[config.mk]
export PLATFORM = ihp-sg13g2
export DESIGN_NAME = forwarding_hazard_unit_flat
export DESIGN_NICKNAME = d
export VERILOG_FILES = /design/src/rtl/forwarding_hazard_unit_pkg.sv /design/src/rtl/forwarding_hazard_unit_if.sv /design/src/rtl/forwarding_hazard_unit_fwd_select.sv /design/src/rtl/forwarding_hazard_unit.sv /design/src/flat_wrapper.sv
export SDC_FILE = /design/constraint.sdc
export NUM_CORES = 1
export LEC_CHECK = 0
export BUFFER_PORTS_ARGS = -buffer_cell sg13g2_buf_1
export CAP_MARGIN = 20
export CORE_MARGIN = 30
export CORE_UTILIZATION = 40
export CTS_CLUSTER_SIZE = 7
export DETAILED_ROUTE_END_ITERATION = 16
export PLACE_DENSITY = 0.74
export SETUP_SLACK_MARGIN = 0.3
export SYNTH_ARGS = -nofsm -noshare
export SYNTH_HDL_FRONTEND = slang
export SYNTH_HIERARCHICAL = 1
export SYNTH_SLANG_ARGS = --single-unit
[constraint.sdc]
create_clock -name i_clk -period 1.9 [get_ports i_clk]
set_input_delay 0.57 -clock i_clk [delete_from_list [all_inputs] [get_ports i_clk]]
set_output_delay 0.57 -clock i_clk [all_outputs]
set_load 0.01 [all_outputs]
[src/rtl/forwarding_hazard_unit_pkg.sv]
// Shared types and constants for the forwarding / hazard control block.
// Covers the forward-select encoding, the stall FSM states and the default address width.
package forwarding_pkg;

   localparam int NB_ADDR_DEF = 5;
   localparam int FWD_SEL_RF  = 0;

   typedef enum logic {
      IDLE  = 1'b0,
      STALL = 1'b1
   } fsm_state_t;

   // Stage k is encoded as k+1 so that 0 can mean "read the register file".
   function automatic int fwd_sel_enc(input int stage);
      return stage + 1;
   endfunction

endpackage

[src/rtl/forwarding_hazard_unit_if.sv]
// Bundle of the pipeline-facing signals of the forwarding / hazard unit.
// The pipeline (master) drives the operand and stage info; the unit (slave) returns the controls.
interface forwarding_hazard_unit_if
   import forwarding_pkg::*;
#(
   parameter int NB_ADDR = NB_ADDR_DEF,
   parameter int NUM_SRC = 2,
   parameter int NUM_FWD = 2,
   parameter int NB_CNT  = 32
);
   localparam int NB_SEL = $clog2(NUM_FWD + 1);

   logic [NUM_SRC*NB_ADDR-1:0] ex_src_addr;
   logic [NUM_SRC-1:0]         ex_src_used;
   logic [NUM_FWD*NB_ADDR-1:0] fwd_dst_addr;
   logic [NUM_FWD-1:0]         fwd_reg_write;
   logic [NUM_SRC*NB_ADDR-1:0] id_src_addr;
   logic [NUM_SRC-1:0]         id_src_used;
   logic                       ex_mem_read;
   logic [NB_ADDR-1:0]         ex_dst_addr;
   logic                       flush;
   logic                       hold;
   logic [NUM_SRC*NB_SEL-1:0]  fwd_sel;
   logic                       stall;
   logic                       bubble;
   logic [NB_CNT-1:0]          stall_count;

   modport master (
      output ex_src_addr, ex_src_used, fwd_dst_addr, fwd_reg_write,
             id_src_addr, id_src_used, ex_mem_read, ex_dst_addr, flush, hold,
      input  fwd_sel, stall, bubble, stall_count
   );

   modport slave (
      input  ex_src_addr, ex_src_used, fwd_dst_addr, fwd_reg_write,
             id_src_addr, id_src_used, ex_mem_read, ex_dst_addr, flush, hold,
      output fwd_sel, stall, bubble, stall_count
   );

endinterface

[src/rtl/forwarding_hazard_unit_fwd_select.sv]
// Forward-source priority encoder for one ALU operand against all writer stages.
// The youngest (lowest index) matching stage wins; $zero and unused operands read the register file.
module fwd_select
   import forwarding_pkg::*;
#(
   parameter int NB_ADDR = NB_ADDR_DEF,
   parameter int NUM_FWD = 2,
   parameter int NB_SEL  = $clog2(NUM_FWD + 1)
) (
   input  logic [NB_ADDR-1:0]         src_addr,
   input  logic                       src_used,
   input  logic [NUM_FWD*NB_ADDR-1:0] fwd_dst_addr,
   input  logic [NUM_FWD-1:0]         fwd_reg_write,
   output logic [NB_SEL-1:0]          sel
);

   logic [NUM_FWD-1:0] match;

   generate
      for (genvar gi = 0; gi < NUM_FWD; gi++) begin : g_match
         assign match[gi] = fwd_reg_write[gi] &&
                            (fwd_dst_addr[gi*NB_ADDR +: NB_ADDR] == src_addr);
      end
   endgenerate

   // Scan oldest to youngest so the last hit written is the youngest one.
   always_comb begin
      sel = NB_SEL'(FWD_SEL_RF);
      if (src_used && (src_addr != '0)) begin
         for (int k = NUM_FWD - 1; k >= 0; k--) begin
            if (match[k]) begin
               sel = NB_SEL'(fwd_sel_enc(k));
            end
         end
      end
   end

endmodule

[src/rtl/forwarding_hazard_unit.sv]
// EX-stage operand forwarding plus load-use stall sequencing, flush/hold override
// and a saturating count of stall cycles.
module forwarding_hazard_unit
   import forwarding_pkg::*;
#(
   parameter int NB_ADDR  = NB_ADDR_DEF,
   parameter int NUM_SRC  = 2,
   parameter int NUM_FWD  = 2,
   parameter int LOAD_LAT = 1,
   parameter int NB_CNT   = 32
) (
   input  logic                     i_clk,
   input  logic                     i_rst_n,
   forwarding_hazard_unit_if.slave  bus
);

   localparam int NB_SEL = $clog2(NUM_FWD + 1);
   localparam int CNT_W  = $clog2(LOAD_LAT + 1);

   logic [NUM_SRC*NB_SEL-1:0] sel_raw;
   logic [NUM_SRC-1:0]        id_match;
   logic                      haz;

   fsm_state_t         state_reg, state_next;
   logic [CNT_W-1:0]   cnt_reg, cnt_next;
   logic [NB_CNT-1:0]  stall_count_reg;
   logic               stall_int, bubble_int;

   generate
      for (genvar gi = 0; gi < NUM_SRC; gi++) begin : g_src
         fwd_select #(
            .NB_ADDR (NB_ADDR),
            .NUM_FWD (NUM_FWD),
            .NB_SEL  (NB_SEL)
         ) u_fwd_select (
            .src_addr      (bus.ex_src_addr[gi*NB_ADDR +: NB_ADDR]),
            .src_used      (bus.ex_src_used[gi]),
            .fwd_dst_addr  (bus.fwd_dst_addr),
            .fwd_reg_write (bus.fwd_reg_write),
            .sel           (sel_raw[gi*NB_SEL +: NB_SEL])
         );

         assign id_match[gi] = bus.id_src_used[gi] &&
                               (bus.id_src_addr[gi*NB_ADDR +: NB_ADDR] == bus.ex_dst_addr);
      end
   endgenerate

   assign haz = bus.ex_mem_read && (bus.ex_dst_addr != '0) && (|id_match);

   always_comb begin
      state_next = state_reg;
      cnt_next   = cnt_reg;
      stall_int  = 1'b0;
      bubble_int = 1'b0;
      if (bus.flush) begin
         bubble_int = 1'b1;
         state_next = IDLE;
         cnt_next   = '0;
      end else if (bus.hold) begin
         stall_int  = 1'b1;
         bubble_int = (state_reg == STALL);
      end else begin
         case (state_reg)
            IDLE: begin
               if (haz) begin
                  stall_int  = 1'b1;
                  bubble_int = 1'b1;
                  if (LOAD_LAT > 1) begin
                     state_next = STALL;
                     cnt_next   = CNT_W'(LOAD_LAT - 1);
                  end
               end
            end
            STALL: begin
               stall_int  = 1'b1;
               bubble_int = 1'b1;
               cnt_next   = cnt_reg - CNT_W'(1);
               if (cnt_reg == CNT_W'(1)) begin
                  state_next = IDLE;
               end
            end
            default: begin
               state_next = IDLE;
               cnt_next   = '0;
            end
         endcase
      end
   end

   always_ff @(posedge i_clk) begin
      if (!i_rst_n) begin
         state_reg       <= IDLE;
         cnt_reg         <= '0;
         stall_count_reg <= '0;
      end else begin
         state_reg <= state_next;
         cnt_reg   <= cnt_next;
         // Held cycles are not counted; the count sticks at all-ones.
         if (stall_int && !bus.hold && (stall_count_reg != '1)) begin
            stall_count_reg <= stall_count_reg + NB_CNT'(1);
         end
      end
   end

   assign bus.fwd_sel     = i_rst_n ? sel_raw : '0;
   assign bus.stall       = i_rst_n && stall_int;
   assign bus.bubble      = i_rst_n && bubble_int;
   assign bus.stall_count = stall_count_reg;

endmodule

[src/flat_wrapper.sv]
// flat-port wrapper written by rule: the top's interface ports become plain ports
module forwarding_hazard_unit_flat import forwarding_pkg::*;
#(
   parameter int NB_ADDR  = NB_ADDR_DEF,
   parameter int NUM_SRC  = 2,
   parameter int NUM_FWD  = 2,
   parameter int LOAD_LAT = 1,
   parameter int NB_CNT   = 32
)
  (i_clk, i_rst_n, bus_ex_src_addr, bus_ex_src_used, bus_fwd_dst_addr, bus_fwd_reg_write, bus_id_src_addr, bus_id_src_used, bus_ex_mem_read, bus_ex_dst_addr, bus_flush, bus_hold, bus_fwd_sel, bus_stall, bus_bubble, bus_stall_count);
  forwarding_hazard_unit_if #(.NB_ADDR(NB_ADDR), .NUM_SRC(NUM_SRC), .NUM_FWD(NUM_FWD), .NB_CNT(NB_CNT)) bus_i ();
  input  logic i_clk;
  input  logic i_rst_n;
  input wire logic [$bits(bus_i.ex_src_addr)-1:0] bus_ex_src_addr;
  input wire logic [$bits(bus_i.ex_src_used)-1:0] bus_ex_src_used;
  input wire logic [$bits(bus_i.fwd_dst_addr)-1:0] bus_fwd_dst_addr;
  input wire logic [$bits(bus_i.fwd_reg_write)-1:0] bus_fwd_reg_write;
  input wire logic [$bits(bus_i.id_src_addr)-1:0] bus_id_src_addr;
  input wire logic [$bits(bus_i.id_src_used)-1:0] bus_id_src_used;
  input wire logic [$bits(bus_i.ex_mem_read)-1:0] bus_ex_mem_read;
  input wire logic [$bits(bus_i.ex_dst_addr)-1:0] bus_ex_dst_addr;
  input wire logic [$bits(bus_i.flush)-1:0] bus_flush;
  input wire logic [$bits(bus_i.hold)-1:0] bus_hold;
  output wire logic [$bits(bus_i.fwd_sel)-1:0] bus_fwd_sel;
  output wire logic [$bits(bus_i.stall)-1:0] bus_stall;
  output wire logic [$bits(bus_i.bubble)-1:0] bus_bubble;
  output wire logic [$bits(bus_i.stall_count)-1:0] bus_stall_count;
  assign bus_i.ex_src_addr = bus_ex_src_addr;
  assign bus_i.ex_src_used = bus_ex_src_used;
  assign bus_i.fwd_dst_addr = bus_fwd_dst_addr;
  assign bus_i.fwd_reg_write = bus_fwd_reg_write;
  assign bus_i.id_src_addr = bus_id_src_addr;
  assign bus_i.id_src_used = bus_id_src_used;
  assign bus_i.ex_mem_read = bus_ex_mem_read;
  assign bus_i.ex_dst_addr = bus_ex_dst_addr;
  assign bus_i.flush = bus_flush;
  assign bus_i.hold = bus_hold;
  assign bus_fwd_sel = bus_i.fwd_sel;
  assign bus_stall = bus_i.stall;
  assign bus_bubble = bus_i.bubble;
  assign bus_stall_count = bus_i.stall_count;
  forwarding_hazard_unit #(.NB_ADDR(NB_ADDR), .NUM_SRC(NUM_SRC), .NUM_FWD(NUM_FWD), .LOAD_LAT(LOAD_LAT), .NB_CNT(NB_CNT)) u_core (.i_clk(i_clk), .i_rst_n(i_rst_n), .bus(bus_i));
endmodule
[ihp-sg13g2_excerpts/config.mk]
# Some lines of ihp-sg13g2/config.mk
# A value set with ?= is a default, which the design's own settings replace.
export DONT_USE_CELLS += \
sg13g2_lgcp_1 \
sg13g2_sighold \
sg13g2_slgcp_1 \
sg13g2_dfrbp_2
export MIN_ROUTING_LAYER    ?= Metal2
export MAX_ROUTING_LAYER    ?= Metal5
[ihp-sg13g2_excerpts/tech.lef]
# Some lines of ihp-sg13g2/lef/sg13g2_tech.lef
LAYER Metal1
  TYPE ROUTING ;
  DIRECTION HORIZONTAL ;
  PITCH 0.42 ;
  WIDTH 0.16 ;
END Metal1
LAYER Metal2
  TYPE ROUTING ;
  DIRECTION VERTICAL ;
  PITCH 0.48 ;
  WIDTH 0.20 ;
END Metal2
LAYER Metal3
  TYPE ROUTING ;
  DIRECTION HORIZONTAL ;
  PITCH 0.42 ;
  WIDTH 0.20 ;
END Metal3
LAYER Metal4
  TYPE ROUTING ;
  DIRECTION VERTICAL ;
  PITCH 0.48 ;
  WIDTH 0.20 ;
END Metal4
LAYER Metal5
  TYPE ROUTING ;
  DIRECTION HORIZONTAL ;
  PITCH 0.42 ;
  WIDTH 0.20 ;
END Metal5
# Some lines of ihp-sg13g2/lef/sg13g2_stdcell.lef
SITE CoreSite
  CLASS CORE ;
  SIZE 0.48 BY 3.78 ;
END CoreSite
[ihp-sg13g2_excerpts/setRC.tcl]
# Some lines of ihp-sg13g2/setRC.tcl
# kohm/um and pF/um, for estimates until the routed wires are extracted.
set_layer_rc -layer Metal2 -resistance 2.53519E-03 -capacitance 1.69121E-04
set_layer_rc -layer Metal3 -resistance 1.54329E-03 -capacitance 1.82832E-04
set_layer_rc -layer Metal4 -resistance 6.31424E-04 -capacitance 1.66454E-04
set_layer_rc -layer Metal5 -resistance 6.84051E-04 -capacitance 8.57431E-05
set_wire_rc -signal -resistance 2.07259E-03 -capacitance 1.73072E-04
set_wire_rc -clock -resistance 2.48603E-03 -capacitance 1.44812E-04
[ihp-sg13g2_excerpts/cells.lib]
/* An excerpt, not the whole library; the values are those that the flow read. It holds, for a
   selection of cell families, the type with the most instances after synthesis of the first run.
   Some cells of the worst setup path after layout of the first run are included. Delay tables are
   given for some arcs of that path, cut to the rows and columns near its slews and loads. Where
   several tables fit an arc's edges, the slowest sets its delay; tables that set no delay on this
   path are left out. Everything else is left out. */
/* ihp-sg13g2/lib/sg13g2_stdcell_typ_1p20V_25C.lib */
library (sg13g2_stdcell_typ_1p20V_25C) {
  delay_model : table_lookup;
  capacitive_load_unit (1,pf);
  leakage_power_unit : "1pW";
  time_unit : "1ns";
  voltage_unit : "1V";
  input_threshold_pct_fall : 50;
  input_threshold_pct_rise : 50;
  nom_temperature : 25;
  nom_voltage : 1.2;
  output_threshold_pct_fall : 50;
  output_threshold_pct_rise : 50;
  slew_lower_threshold_pct_fall : 20;
  slew_lower_threshold_pct_rise : 20;
  slew_upper_threshold_pct_fall : 80;
  slew_upper_threshold_pct_rise : 80;
  operating_conditions (sg13g2_stdcell_typ_1p20V_25C) {
    process : 1;
    temperature : 25;
    voltage : 1.2;
  }
  lu_table_template (TIMING_DELAY_7x7ds1) {
    variable_1 : input_net_transition;
    variable_2 : total_output_net_capacitance;
  }
  cell (sg13g2_a22oi_1) {
    area : 10.8486;
    pin (Y) {
      direction : "output";
      function : "!((A1*A2)+(B1*B2))";
      max_capacitance : 0.3;
      timing () {
        related_pin : "B2";
        timing_sense : negative_unate;
        timing_type : combinational;
        when : "(A1 * !A2)";
        cell_fall (TIMING_DELAY_7x7ds1) {
          index_1 ("0.0186, 0.0966, 0.174, 0.3294");
          index_2 ("0.001, 0.0234");
          values ( \
            "0.0346027, 0.128508", \
            "0.0598503, 0.170419", \
            "0.0741788, 0.206527", \
            "0.0935818, 0.263053" \
          );
        }
      }
    }
    pin (A1) {
      direction : "input";
      capacitance : 0.00310361;
    }
    pin (A2) {
      direction : "input";
      capacitance : 0.00309569;
    }
    pin (B1) {
      direction : "input";
      capacitance : 0.00303787;
    }
    pin (B2) {
      direction : "input";
      capacitance : 0.00301539;
    }
  }
  cell (sg13g2_and2_1) {
    area : 9.072;
    cell_leakage_power : 137.61;
    pin (X) {
      direction : "output";
      function : "(A*B)";
      max_capacitance : 0.3;
    }
    pin (A) {
      direction : "input";
      capacitance : 0.00254256;
    }
    pin (B) {
      direction : "input";
      capacitance : 0.00253612;
    }
  }
  cell (sg13g2_buf_2) {
    area : 9.072;
    pin (X) {
      direction : "output";
      function : "A";
      max_capacitance : 0.6;
      timing () {
        related_pin : "A";
        timing_sense : positive_unate;
        timing_type : combinational;
        cell_rise (TIMING_DELAY_7x7ds1) {
          index_1 ("0.0186, 0.0966");
          index_2 ("0.001, 0.0468");
          values ( \
            "0.0560683, 0.126202", \
            "0.0935084, 0.164723" \
          );
        }
      }
    }
    pin (A) {
      direction : "input";
      capacitance : 0.00261926;
    }
  }
  cell (sg13g2_dfrbpq_1) {
    area : 48.9888;
    cell_leakage_power : 510.516;
    pin (Q) {
      direction : "output";
      function : "IQ";
      max_capacitance : 0.3;
    }
    pin (CLK) {
      direction : "input";
      capacitance : 0.00276968;
    }
    pin (D) {
      direction : "input";
      capacitance : 0.00141962;
    }
    pin (RESET_B) {
      direction : "input";
      capacitance : 0.00508666;
    }
    ff (IQ,IQN) {
      clear : "RESET_B'";
      clocked_on : "CLK";
      next_state : "D";
    }
  }
  cell (sg13g2_nand4_1) {
    area : 10.8864;
    cell_leakage_power : 91.5718;
    pin (Y) {
      direction : "output";
      function : "!(A*B*C*D)";
      max_capacitance : 0.3;
    }
    pin (A) {
      direction : "input";
      capacitance : 0.00287103;
    }
    pin (B) {
      direction : "input";
      capacitance : 0.00301034;
    }
    pin (C) {
      direction : "input";
      capacitance : 0.00302907;
    }
    pin (D) {
      direction : "input";
      capacitance : 0.00299934;
    }
  }
  cell (sg13g2_nor2_1) {
    area : 7.2576;
    cell_leakage_power : 82.9235;
    pin (Y) {
      direction : "output";
      function : "!(A+B)";
      max_capacitance : 0.3;
    }
    pin (A) {
      direction : "input";
      capacitance : 0.00304068;
    }
    pin (B) {
      direction : "input";
      capacitance : 0.00291906;
    }
  }
  cell (sg13g2_nor3_1) {
    area : 9.072;
    pin (Y) {
      direction : "output";
      function : "!(A+B+C)";
      max_capacitance : 0.3;
      timing () {
        related_pin : "C";
        timing_sense : negative_unate;
        timing_type : combinational;
        cell_rise (TIMING_DELAY_7x7ds1) {
          index_1 ("0.0186, 0.0966, 0.174");
          index_2 ("0.001, 0.0234");
          values ( \
            "0.05497, 0.255903", \
            "0.079928, 0.28532", \
            "0.0963977, 0.315647" \
          );
        }
        cell_fall (TIMING_DELAY_7x7ds1) {
          index_1 ("0.0966, 0.174");
          index_2 ("0.001, 0.0234, 0.039");
          values ( \
            "0.0474234, 0.119443, 0.155677", \
            "0.0598103, 0.153787, 0.196343" \
          );
        }
      }
    }
    pin (A) {
      direction : "input";
      capacitance : 0.00301098;
    }
    pin (B) {
      direction : "input";
      capacitance : 0.00302226;
    }
    pin (C) {
      direction : "input";
      capacitance : 0.00289876;
    }
  }
  cell (sg13g2_xnor2_1) {
    area : 14.5152;
    cell_leakage_power : 194.767;
    pin (Y) {
      direction : "output";
      function : "!(A^B)";
      max_capacitance : 0.3;
    }
    pin (A) {
      direction : "input";
      capacitance : 0.00562179;
    }
    pin (B) {
      direction : "input";
      capacitance : 0.00508831;
    }
  }
  cell (sg13g2_xor2_1) {
    area : 14.5152;
    pin (X) {
      direction : "output";
      function : "(A^B)";
      max_capacitance : 0.3;
      timing () {
        related_pin : "A";
        timing_sense : positive_unate;
        timing_type : combinational;
        when : "!B";
        cell_fall (TIMING_DELAY_7x7ds1) {
          index_1 ("0.0186, 0.0966, 0.174");
          index_2 ("0.001, 0.0234");
          values ( \
            "0.0876569, 0.14919", \
            "0.116582, 0.179129", \
            "0.136023, 0.200303" \
          );
        }
      }
    }
    pin (A) {
      direction : "input";
      capacitance : 0.00574527;
    }
    pin (B) {
      direction : "input";
      capacitance : 0.00513561;
    }
  }
}
== Yosys cells after proc, flatten, opt, wreduce, memory -nomap -nowiden ==
Index checks and enable logic that the tools add are counted.

* ROM bits: 0
* Bits in latches: 0
* Bits in writable memories: 0
* Logic and storage cells: 51
* Bits of input ports: 46
* Memories: 0
* Output and inout port bits: 38
* Register bits: 34

* Mux-type cells: 15
* Bitwise logic cells: 3
* $lt $le $gt $ge: 0
* Equality and inequality tests: 7
* Multiply operators: 0
* Shift-type cells: 0
* Add/sub/neg operators: 2
* Div/mod/pow operators: 0
* Reductions and logical operators: 21

{| class="wikitable"
|+ Operator list
! cell !! count
|-
| $add A32 B1 Y32 const B || 1
|-
| $ne A32 B32 Y1 const B || 1
|-
| $eq A5 B5 Y1 || 6
|-
| $reduce_bool A5 Y1 || 3
|-
| $logic_and A1 B1 Y1 || 14
|-
| $mux W2 || 6
|-
| $mux W1 || 7
|-
| $mux W4 || 1
|-
| $reduce_or A2 Y1 || 2
|-
| $not A1 Y1 || 3
|-
| $pmux W1 S2 || 1
|-
| $reduce_and A2 Y1 || 1
|-
| $logic_not A1 Y1 || 1
|-
| $sub A1 B1 Y1 const B || 1
|}

== Longest topological paths before layout ==
Gate-level depths: netlist of the first run.

* Depth in word-level cells: 10
* Mapped depth: 8

== Hierarchy ==
The synthesis of the first run kept the hierarchy.

{| class="wikitable"
|+ Modules (own cells, without submodules)
! module !! sequential area each (um^2) !! instances !! area an instance (um^2) !! cells each
|-
| forwarding_hazard_unit || 1665.6 || 1 || 3804.8 || 240
|-
| fwd_select || 0.0 || 2 || 243.1 || 19
|}

== Least setup slack after synthesis of the first run ==
No wires, ideal clock.

* Path type: input -> output
* Start: input bus_ex_dst_addr[2]
* End: output bus_stall
* Slack: -0.064 ns
* Stages: 7
* Arrival: 1.394 ns
* Cells stage by stage: xor2_1 > nor4_1 > a22oi_1 > o21ai_1 > buf_1 > nor2_1 > nor2_1

* Longest elaborated chain between the ends: 9
* Elaborated cells on any way between the ends: 13
* Those cells by class: eq/ne (2); mux (4); reduce/logical (7)

{| class="wikitable"
|+ RTL lines
! what !! line !! source
|-
| from (decl) || flat_wrapper.sv:21 || <nowiki>input wire logic [$bits(bus_i.ex_dst_addr)-1:0] bus_ex_dst_addr;</nowiki>
|-
| $eq A5 B5 Y1 || forwarding_hazard_unit.sv:44 || <nowiki>(bus.id_src_addr[gi*NB_ADDR +: NB_ADDR] == bus.ex_dst_addr);</nowiki>
|-
| $logic_and A1 B1 Y1 || forwarding_hazard_unit.sv:43 || <nowiki>assign id_match[gi] = bus.id_src_used[gi] &&</nowiki>
|-
| $reduce_or A2 Y1 || forwarding_hazard_unit.sv:48 || <nowiki>assign haz = bus.ex_mem_read && (bus.ex_dst_addr != '0) && (|id_match);</nowiki>
|-
| $logic_and A1 B1 Y1 * || forwarding_hazard_unit.sv:48 ||
|-
| $mux W1 * || forwarding_hazard_unit.sv:65 || <nowiki>if (haz) begin</nowiki>
|-
| $pmux W1 S2 * || forwarding_hazard_unit.sv:63 || <nowiki>case (state_reg)</nowiki>
|-
| $mux W1 * || forwarding_hazard_unit.sv:59 || <nowiki>end else if (bus.hold) begin</nowiki>
|-
| $mux W1 * || forwarding_hazard_unit.sv:55 || <nowiki>if (bus.flush) begin</nowiki>
|-
| $logic_and A1 B1 Y1 * || forwarding_hazard_unit.sv:106 || <nowiki>assign bus.stall = i_rst_n && stall_int;</nowiki>
|-
| to (decl) || flat_wrapper.sv:25 || <nowiki>output wire logic [$bits(bus_i.stall)-1:0] bus_stall;</nowiki>
|}

Every way passes the cells marked *; elsewhere a longest branch is shown, timed or not.

== Final worst setup path of the first run ==
* Start: input bus_ex_dst_addr[4]
* End: output bus_bubble

* Longest elaborated chain between the ends: 9
* Elaborated cells on any way between the ends: 13
* Those cells by class: eq/ne (2); mux (4); reduce/logical (7)

{| class="wikitable"
|+ RTL lines
! what !! line !! source
|-
| $eq A5 B5 Y1 || forwarding_hazard_unit.sv:44 ||
|-
| $logic_and A1 B1 Y1 || forwarding_hazard_unit.sv:43 ||
|-
| $reduce_or A2 Y1 || forwarding_hazard_unit.sv:48 ||
|-
| $logic_and A1 B1 Y1 * || forwarding_hazard_unit.sv:48 ||
|-
| $mux W1 * || forwarding_hazard_unit.sv:65 ||
|-
| $pmux W1 S2 * || forwarding_hazard_unit.sv:63 ||
|-
| $mux W1 * || forwarding_hazard_unit.sv:59 ||
|-
| $mux W1 * || forwarding_hazard_unit.sv:55 ||
|-
| $logic_and A1 B1 Y1 * || forwarding_hazard_unit.sv:107 || <nowiki>assign bus.bubble = i_rst_n && bubble_int;</nowiki>
|-
| to (decl) || flat_wrapper.sv:26 || <nowiki>output wire logic [$bits(bus_i.bubble)-1:0] bus_bubble;</nowiki>
|}

Marked as above.

== Use of the excerpt's cells after synthesis of the first run ==
{| class="wikitable"
|+ Cells by type
! library cell !! count !! total area (um^2)
|-
| nor2_1 || 35 || 254.0
|-
| dfrbpq_1 || 34 || 1665.6
|-
| xnor2_1 || 33 || 479.0
|-
| xor2_1 || 17 || 246.8
|-
| nand4_1 || 15 || 163.3
|-
| and2_1 || 13 || 117.9
|-
| nor3_1 || 12 || 108.9
|-
| a22oi_1 || 1 || 10.8
|-
| buf_2 || 1 || 9.1
|-
| other types (23) || 117 || 1235.6
|-
| total || 278 || 4291.0
|}

== Worst setup path after layout of the first run, arc by arc ==
With extracted wires. A load is pins plus wire; the timer also models wire resistance, so a delay can differ from the table's value at that load.

* Path type: input -> output
* Input arrival: 0.5700 ns

{| class="wikitable"
|+ Arcs
! library cell !! pins !! transitions !! input wire delay (ns) !! input slew (ns) !! fanout !! load capacitance (pF) !! arc delay (ns) !! output arrival (ns)
|-
| buf_16 || A->X || fall->fall || 0.0004 || 0.0008 || 3 || 0.0158 || 0.0573 || 0.6277
|-
| xor2_1 || A->X || fall->fall || 0.0000 || 0.0184 || 1 || 0.0088 || 0.1090 || 0.7368
|-
| nor4_2 || B->Y || fall->rise || 0.0001 || 0.0694 || 2 || 0.0134 || 0.1978 || 0.9347
|-
| a22oi_1 || B2->Y || rise->fall || 0.0003 || 0.1724 || 2 || 0.0094 || 0.1234 || 1.0583
|-
| nor3_1 || C->Y || fall->rise || 0.0001 || 0.1024 || 1 || 0.0064 || 0.1312 || 1.1896
|-
| nor3_1 || C->Y || rise->fall || 0.0001 || 0.1251 || 1 || 0.0040 || 0.0627 || 1.2524
|-
| nor2_1 || B->Y || fall->rise || 0.0000 || 0.0408 || 1 || 0.0036 || 0.0577 || 1.3102
|-
| buf_2 || A->X || rise->rise || 0.0000 || 0.0618 || 1 || 0.0144 || 0.0973 || 1.4075
|}

* Arrival: 1.4078 ns
* Data required time: 1.3300 ns
* Slack: -0.0778 ns

==> summary.md, run 1 <==
| Metric | Value |
|---|---|
| Status | complete, but fails checks |
| Failing checks | setup timing |
| MaxCap Viol Count | 0 |
| CTS Buf Count | 9 |
| Layout cell share with drive strength beyond 1 | 0.219 |
| Slowest CP cell | nor4_2 |
| DP Wirelength | 8980 um |
| Fin crit period | 1980 ps |
| Peak supply drop | 3460 uV |
| Largest net degree at the start of global routing | 9 |
| Gr usage total | 0.0592 |
| Period utilization | 1.04 |
| TritonRoute pass-1 iters | 4 |
| Most frequent cell on the critical path | nor3_1 |
| CP Capture Type | output port |
| Total power | 0.00152 W |
| Endpoints failing hold | 0 |
| Worst hold path type | reg -> reg |
| Vias after detailed routing | 2,517 |
| First-pass GRT wire length | 17,200 um |
| Clock-pin slew on the worst setup and hold paths | 40 ps |
| Nets | 489 |
| Final worst-path setup slack | -77.8 ps |
| Critical path class | in -> out |
| # Taps | 0 |
| # hold bufs at CTS | 0 |
| Die X-Extent | 164 um |
| Measured slew at the worst slew-check pin | 299 ps |
| Worst clock skew | 6.37 ps |
| Max Clk Rate | 0.506 GHz |
| Maximum clock path buffer count | 2 |
| ANT nets after route | 0 |
| Setup TNS | -296 ps |
| Clock Latency Late Sink | 220 ps |
| WP data required | 1330 ps |
| Slew HR | 0.881 |
| Pwr dens | 237 mW/mm^2 |
| Layout area overhead | 49.6% |
| Bufs and invs on worst path | 2 |
| Register area | 0.00167 mm^2 |
| Place WS | -112 ps |
| Slowest Stage Delay on Critical Path | 200 ps |
| Area of the die | 0.0268 mm^2 |
| Clock sinks | 34 |
| CTS tree | done |
| FF-to-FF path depth | 6 |
| Synth Area per Inst | 15.4 um^2 |
| Initial antenna violation count | 0 |
| Kind of cell adding the most delay to the critical path | simple AND/OR/NAND/NOR gates |
| # diodes | 0 |
| Number of max-fanout violations in the final report | 0 |
| Fin. max-slew vios | 0 |
| Fill cells | 550 |
| DIE HEIGHT | 164 um |
| CP max FO | 3 |
| Total wire length | 12,300 um |
| Cells after DPL | 411 |
| Post-Layout Cell Count | 447 |
| Vias/cell | 5.63 |
| Residual DRC | 0 |
| H-tree Lvls | 3 |
| Initial core utilization | 0.407 |
| Clock root buffer | buf_4 |
| Leakage | 297 nW |
| Core ar. | 0.0105 mm^2 |
| Seq/Total Area, Yosys | 0.388 |
| Crit start category | input port |
| Final setup viols | 6 |
| Multi-input gate area | 0.00269 mm^2 |
| Top Ports | 84 |
| Unrepaired setup endpoints after global routing | yes |
| Number of synthesized register bits | 34 |
| Final instance area | 0.00642 mm^2 |
| Stages on the worst setup path | 8 |
| Placed cell area | 0.00540 mm^2 |
| Initial DRC count | 175 |
| Row count | 27 |
| GPL Wtd Cong | 0.495 |
| Average routed wire per standard cell | 27.5 um |
| Global route overflow | 0 |
| Cell-by-cell trace of the critical path | buf_16 > xor2_1 > nor4_2 > a22oi_1 > nor3_1 > nor3_1 > nor2_1 > buf_2 |
| Vias in the first global route | 2,430 |
| Syn Inst Count | 278 |
| Worst hold stages | 2 |
| CP arrival | 1410 ps |
| Post-Syn Area | 0.00429 mm^2 |
| Yosys warnings | 6 |
| Port bufs | 83 |
| Netlist cell types | 32 |
| Largest register FFs | 32 |
==> repair_timing <==
action,4_1_cts,5_1_grt
pin swaps,62,36
hold endpoints to repair,0,0
resized for setup,63,25
endpoints found under the setup margin,31,38
setup buffers,11,10
cloned,0,0
==> power breakdown <==
part	total, W	switching [W]	internal, W
Sequential	0.000966	0.000000149	0.000966
Clock	0.000369	0.000186	0.000183
Combinational	0.000187	0.0000823	0.000104
==> worst paths after layout <==
check                                          startpoint  slack (ps)                         end
worst min-delay path                       u_core/cnt_reg         330              u_core/cnt_reg
worst min register to register             u_core/cnt_reg         330              u_core/cnt_reg
worst max register to register  u_core/bus.stall_count[0]         280  u_core/bus.stall_count[26]
worst max-delay path                   bus_ex_dst_addr[4]         -80                  bus_bubble
==> routing by layer <==
| metal | part of all wire | global-route usage | vias up | wire [um] |
|---|---|---|---|---|
| Metal3 | 0.32 | 0.0691 | 85 | 3970 |
| Metal1 | - | - | 1315 | - |
| Metal5 | 0 | 0 | - | 0 |
| Metal2 | 0.62 | 0.181 | 1117 | 7650 |
| Metal4 | 0.056 | 0 | 0 | 684 |
==> logic make-up (layout without fill, tap and decap cells) <==
kind of cell,after synthesis,after routing,share of synthesized area
other cells,1,34,0.00169
flops,34,34,0.388
mux,3,3,0.0127
compound gates,23,23,0.0596
buf+inv,24,160,0.0410
xor+xnor,50,50,0.169
simple gates,143,143,0.328
==> cells in the mapped netlist <==
cell,count,share of area
and4_1,3,0.010
tiehi,1,0.0017
inv_1,13,0.016
a221oi_1,3,0.010
nand4_1,15,0.038
a21oi_1,3,0.0063
a21o_1,2,0.0059
a22oi_1,1,0.0025
or2_2,1,0.0025
nand3_1,13,0.027
buf_2,1,0.0021
buf_8,1,0.0055
or3_2,4,0.014
xnor2_1,33,0.11
and3_1,2,0.0059
dlygate4sd1_1,1,0.0034
buf_1,8,0.014
nand2_1,12,0.020
a21oi_2,4,0.014
nor4_2,3,0.015
mux2_1,3,0.013
nor3_1,12,0.025
or4_1,4,0.014
nor2_1,35,0.059
nor4_1,21,0.053
nor2b_1,1,0.0021
dfrbpq_1,34,0.39
o21ai_1,10,0.021
and2_1,13,0.027
xor2_1,17,0.058
nand2b_1,1,0.0021
and4_2,3,0.011
==> metrics by stage <==
step | hold WS (ps) | utilization
after floorplan | 296 | -
after global placement | 306 | 0.513
after detailed placement | 313 | 0.513
after CTS | 326 | 0.579
after global routing | 363 | 0.609
final | 326 | 0.609
==> worst min-delay path, cell delays in order (launching register included) <==
cell	delay (ps)
dfrbpq_1	190
xnor2_1	80
nor2_1	30
==> layout make-up <==
cell class / count / area share
flip-flops and latches: 34 / 0.260
clock inverters: 6 / 0.00509
tie cells: 34 / 0.0385
inverters: 13 / 0.0110
multi-input cells: 219 / 0.420
repair buffers: 132 / 0.246
clock buffers: 9 / 0.0204
==> cells in the final DEF, fill, tap and decap left out, types with 4 or more instances in the layout <==
cell	count
buf_16	8
nand3_1	13
buf_2	22
or4_1	4
inv_1	19
nor4_2	22
buf_4	11
o21ai_1	10
nand2_1	12
nor2_1	33
nor3_2	5
buf_8	16
tiehi	34
or3_2	4
a21oi_2	4
buf_1	84
dfrbpq_1	34
nand4_1	15
nor3_1	7
xnor2_1	33
and2_1	13
xor2_1	17
No activity file was read; power rests on OpenSTA's default activity.
==> run 2, diff against run 1 <==
==> constraint.sdc (replaced) <==
create_clock -name i_clk -period 1.9 [get_ports i_clk]
set_input_delay 0.57 -clock i_clk [delete_from_list [all_inputs] [get_ports i_clk]]
set_output_delay 0.57 -clock i_clk [all_outputs]
set_load 0.02 [all_outputs]
==> summary.md, run 2 (synthesized netlist as in run 1, its figures left out) <==
| Metric | Value |
|---|---|
| Status | complete, but fails checks |
| Failing checks | setup timing |
| Worst clock skew | 7.06 ps |
| Clock-pin slew on the worst setup and hold paths | 40 ps |
| Worst hold path type | reg -> reg |
| Number of max-fanout violations in the final report | 0 |
| CTS Buf Count | 9 |
| DP Wirelength | 9020 um |
| H-tree Lvls | 3 |
| Metal2 Use GR | 0.192 |
| # hold bufs at CTS | 0 |
| Total power | 0.00154 W |
| Residual DRC | 0 |
| Hold WS | 336 ps |
| CTS tree | done |
| # diodes | 0 |
| Peak supply drop | 4300 uV |
| # Taps | 0 |
| Setup TNS | -3450 ps |
| Vias after detailed routing | 2,721 |
| Register area | 0.00167 mm^2 |
| Clock root buffer | buf_4 |
| Die X-Extent | 164 um |
| Final setup viols | 34 |
| MaxCap Viol Count | 0 |
| CP arrival | 1520 ps |
| Routing usage on Metal4 | 0.00340 |
| Internal reg-to-reg setup slack | 200 ps |
| Nets | 499 |
| Gr usage total | 0.0640 |
| Initial antenna violation count | 0 |
| Max Clk Rate | 0.479 GHz |
| Average routed wire per standard cell | 27.7 um |
| Initial DRC count | 273 |
| Vias/cell | 5.95 |
| Clock Latency Late Sink | 230 ps |
| First-pass GRT wire length | 18,800 um |
| Maximum clock path buffer count | 2 |
| Period utilization | 1.10 |
| Fill cells | 538 |
| Endpoints failing hold | 0 |
| Slew HR | 0.894 |
| Measured slew at the worst slew-check pin | 267 ps |
| Largest register FFs | 32 |
| Most common cell after layout, fill and taps aside | buf_1 |
| Leakage | 287 nW |
| Top Ports | 84 |
| Row count | 27 |
| Final worst-path setup slack | -189 ps |
| GPL Wtd Cong | 0.502 |
| Largest net degree at the start of global routing | 9 |
| CP max FO | 3 |
| Metal3 Use GR | 0.0750 |
| Fin crit period | 2090 ps |
| Port bufs | 83 |
| Global route overflow | 0 |
| Total wire length | 12,600 um |
| CP Capture Type | output port |
| Vias in the first global route | 2,612 |
| Layout area overhead | 55.6% |
| Fin. max-slew vios | 0 |
| Top Usage Layer GRT | Metal2 |
| Layout cell share with drive strength beyond 1 | 0.245 |
| Crit start category | input port |
| DIE HEIGHT | 164 um |
| WP data required | 1330 ps |
| ANT nets after route | 0 |
| Most frequent cells in the layout | 92 x buf_1, 34 x tiehi, 33 x xnor2_1, 31 x buf_8, 31 x nor2_1 |
| Pwr dens | 231 mW/mm^2 |
| Multi-input gate area | 0.00272 mm^2 |
| Initial core utilization | 0.407 |
| Unrepaired setup endpoints after global routing | yes |
| TritonRoute pass-1 iters | 4 |
| Core ar. | 0.0105 mm^2 |
| Place WS | -180 ps |
| Area of the die | 0.0268 mm^2 |
| Clock sinks | 34 |
| Critical path class | in -> out |
==> run 2: cell count changes in the layout (fill, tap and decap cells not counted), sizes merged <==
cell,delta
buf,+10
==> run 2: final cells by class <==
| cell class | count | area share |
|---|---|---|
| Tie cell | 34 | 0.0370 |
| Clock inverter | 6 | 0.00489 |
| Sequential cell | 34 | 0.251 |
| Clock buffer | 9 | 0.0196 |
| Timing Repair Buffer | 142 | 0.270 |
| Multi-Input combinational cell | 219 | 0.408 |
| Inverter | 13 | 0.0106 |
==> run 2: per-stage QoR <==
step	utilization	instance area (um^2)	cells
finish	0.634	6680	457
global route	0.634	6680	457
CTS	0.607	6390	448
detailed placement	0.518	5460	417
global placement	0.518	5460	417
floorplan	-	4680	311
==> run 2: power by group <==
| group | total, W | internal (W) | switching [W] |
|---|---|---|---|
| sequential | 0.000966 | 0.000966 | 0.000000136 |
| combinational | 0.000206 | 0.000118 | 0.0000884 |
| clock | 0.000372 | 0.000183 | 0.000189 |
==> run 2: path summary, 6_finish.rpt <==
path / from / to / depth (start not counted)
min reg2reg: u_core/bus.stall_count[15] / u_core/bus.stall_count[15] / 2
max reg2reg: u_core/bus.stall_count[26] / u_core/bus.stall_count[6] / 7
max: bus_ex_dst_addr[2] / bus_bubble / 9
min: u_core/bus.stall_count[15] / u_core/bus.stall_count[15] / 2
==> run 2: worst max-delay path, cell delays in order <==
cell and delay [ps]:
buf_16 60, xor2_1 120, nor4_2 210, a22oi_1 150
buf_1 100, nor3_2 80, nor3_2 50, nor2_2 80
buf_8 100
==> run 2: timing repair <==
| action | 4_1_cts | 5_1_grt |
|---|---|---|
| pin swaps | 62 | 38 |
| setup endpoints to repair | 33 | 38 |
| setup buffers | 16 | 9 |
| gates resized for setup | 89 | 19 |
==> run 2: per-layer routing <==
layer | up-vias | routed length, um
Metal1 | 1334 | -
Metal2 | 1253 | 7720
Metal3 | 130 | 4170
Metal4 | 4 | 751
Metal5 | - | 8
==> run 3, diff against run 2 <==
--- a/config.mk
+++ b/config.mk
@@ -8,10 +8,10 @@
 export BUFFER_PORTS_ARGS = -buffer_cell sg13g2_buf_1
 export CAP_MARGIN = 20
 export CORE_MARGIN = 30
-export CORE_UTILIZATION = 40
+export CORE_UTILIZATION = 48
 export CTS_CLUSTER_SIZE = 7
 export DETAILED_ROUTE_END_ITERATION = 16
-export PLACE_DENSITY = 0.74
+export PLACE_DENSITY = 0.85
 export SETUP_SLACK_MARGIN = 0.3
 export SYNTH_ARGS = -nofsm -noshare
 export SYNTH_HDL_FRONTEND = slang
==> summary.md, run 3 (synthesized netlist as in run 1, its figures left out) <==
| Metric | Value |
|---|---|
| Slew HR | 0.861 |
| Peak supply drop | 3320 uV |
| WP data required | 1980 ps |
| Largest register FFs | 32 |
| TritonRoute pass-1 iters | 4 |
| Critical path class | in -> reg |
| CP Capture Type | flip-flop |
| MaxCap Viol Count | 0 |
| DIE HEIGHT | 155 um |
| Maximum clock path buffer count | 2 |
| First-pass GRT wire length | 19,600 um |
| Residual DRC | 0 |
| Worst hold path type | reg -> reg |
| Hold WS | 331 ps |
| Nets | 500 |
| Vias/cell | 6.12 |
| Clock-pin slew on the worst setup and hold paths | 40 ps |
| Vias after detailed routing | 2,801 |
| Post-Layout Cell Count | 458 |
| Initial DRC count | 295 |
| Largest net degree at the start of global routing | 9 |
| # Taps | 0 |
| Clock power frac | 0.237 |
| Fin crit period | 2130 ps |
| Most frequent cells in the layout | 95 x buf_1, 34 x tiehi, 33 x xnor2_1, 30 x nor2_1, 30 x dfrbpq_1 |
| Average routed wire per standard cell | 30.5 um |
| CTS tree | done |
| Layout area overhead | 58.9% |
| Top Ports | 84 |
| Endpoints failing hold | 0 |
| Crit start category | input port |
| Final worst-path setup slack | -233 ps |
| Measured slew at the worst slew-check pin | 350 ps |
| Row count | 24 |
| Clock root buffer | buf_4 |
| Global route overflow | 0 |
| Layout cell share with drive strength beyond 1 | 0.251 |
| Die X-Extent | 155 um |
| Worst clock skew | 10.4 ps |
| Port bufs | 83 |
| Cells after DPL | 422 |
| Combinational share of power | 0.143 |
| H-tree Lvls | 3 |
| Unrepaired setup endpoints after global routing | yes |
| Vias in the first global route | 2,760 |
| Status | complete, but fails checks |
| Fin. max-slew vios | 0 |
| Gr usage total | 0.0746 |
| Number of max-fanout violations in the final report | 0 |
| Pwr dens | 229 mW/mm^2 |
| CTS Buf Count | 9 |
| CP max FO | 5 |
| Net Sw Frac | 0.181 |
| Leakage | 170 nW |
| Total wire length | 14,000 um |
| ANT nets after route | 0 |
| DP Wirelength | 9270 um |
| Max Clk Rate | 0.469 GHz |
| Initial core utilization | 0.503 |
| GPL Wtd Cong | 0.528 |
| Int Pwr | 0.00128 W |
| Period utilization | 1.12 |
| Setup TNS | -1460 ps |
| Most common cell after layout, fill and taps aside | buf_1 |
| Clock Latency Late Sink | 230 ps |
| Failing checks | setup timing |
| Clock sinks | 34 |
| Area of the die | 0.0239 mm^2 |
| Sw power | 0.000282 W |
| Flop pwr share | 0.620 |
| # hold bufs at CTS | 0 |
| # diodes | 0 |
| Initial antenna violation count | 0 |
| Core ar. | 0.00853 mm^2 |
| Final setup viols | 16 |
| CP arrival | 2210 ps |
==> run 3: timing repair <==
item | in CTS | in global routing
pin swaps | 65 | 35
setup buffers | 15 | 6
gates cloned | 0 | 0
setup endpoints to repair | 31 | 38
resized for setup | 82 | 29
==> run 3: final timing paths <==
check | slack (ps) | start | endpoint | cells past startpoint
worst max-delay path | -230 | bus_id_src_addr[1] | u_core/bus.stall_count[30] | 16
worst min-delay path | 330 | u_core/bus.stall_count[15] | u_core/bus.stall_count[15] | 2
worst max register to register | 120 | u_core/bus.stall_count[26] | u_core/bus.stall_count[5] | 7
worst min register to register | 330 | u_core/bus.stall_count[15] | u_core/bus.stall_count[15] | 2
==> run 3: layer usage <==
metal	GRT usage	vias up	wire length (um)
Metal5	0	-	1
Metal4	0.0131	2	1240
Metal3	0.0937	165	4760
Metal2	0.206	1299	7970
Metal1	-	1335	-
==> run 3: power by group through the flow <==
stage / Combinational, W / Sequential, W / Clock [W]
finish: 0.000223 / 0.000966 / 0.000370
detailed placement: 0.000129 / 0.000978 / 0
CTS: 0.000185 / 0.000966 / 0.000368
global route: 0.000234 / 0.000965 / 0.000402
floorplan: 0.0000687 / 0.000978 / 0
global placement: 0.000122 / 0.000978 / 0
==> run 3: area by class of cell <==
cell class | instances | area, um^2
clock inverters | 6 | 32.7
flip-flops and latches | 34 | 1670
tie cells | 34 | 247
clock buffers | 9 | 131
fillers | 309 | 1720
inverters | 13 | 70.8
repair buffers | 143 | 1910
multi-input cells | 219 | 2750
==> run 3: critical path, cell delays in order <==
cell and delay (ps):
buf_1 70, xor2_1 130, nor4_2 160, a22oi_1 140
o21ai_1 180, buf_1 110, buf_1 70, buf_1 60
buf_1 60, buf_1 60, buf_1 60, buf_2 80
buf_8 70, buf_16 60, nand4_1 140, a221oi_1 180
==> run 3: through the flow <==
stage	setup WS, ps	area, um^2	util	power, W
after detailed placement	-124	5480	0.642	0.00111
after CTS	-63.7	6480	0.759	0.00152
after global placement	-99.2	5480	0.642	0.00110
after global routing	-316	6820	0.799	0.00160
after floorplan	11.7	4680	-	0.00105
final	-233	6820	0.799	0.00156
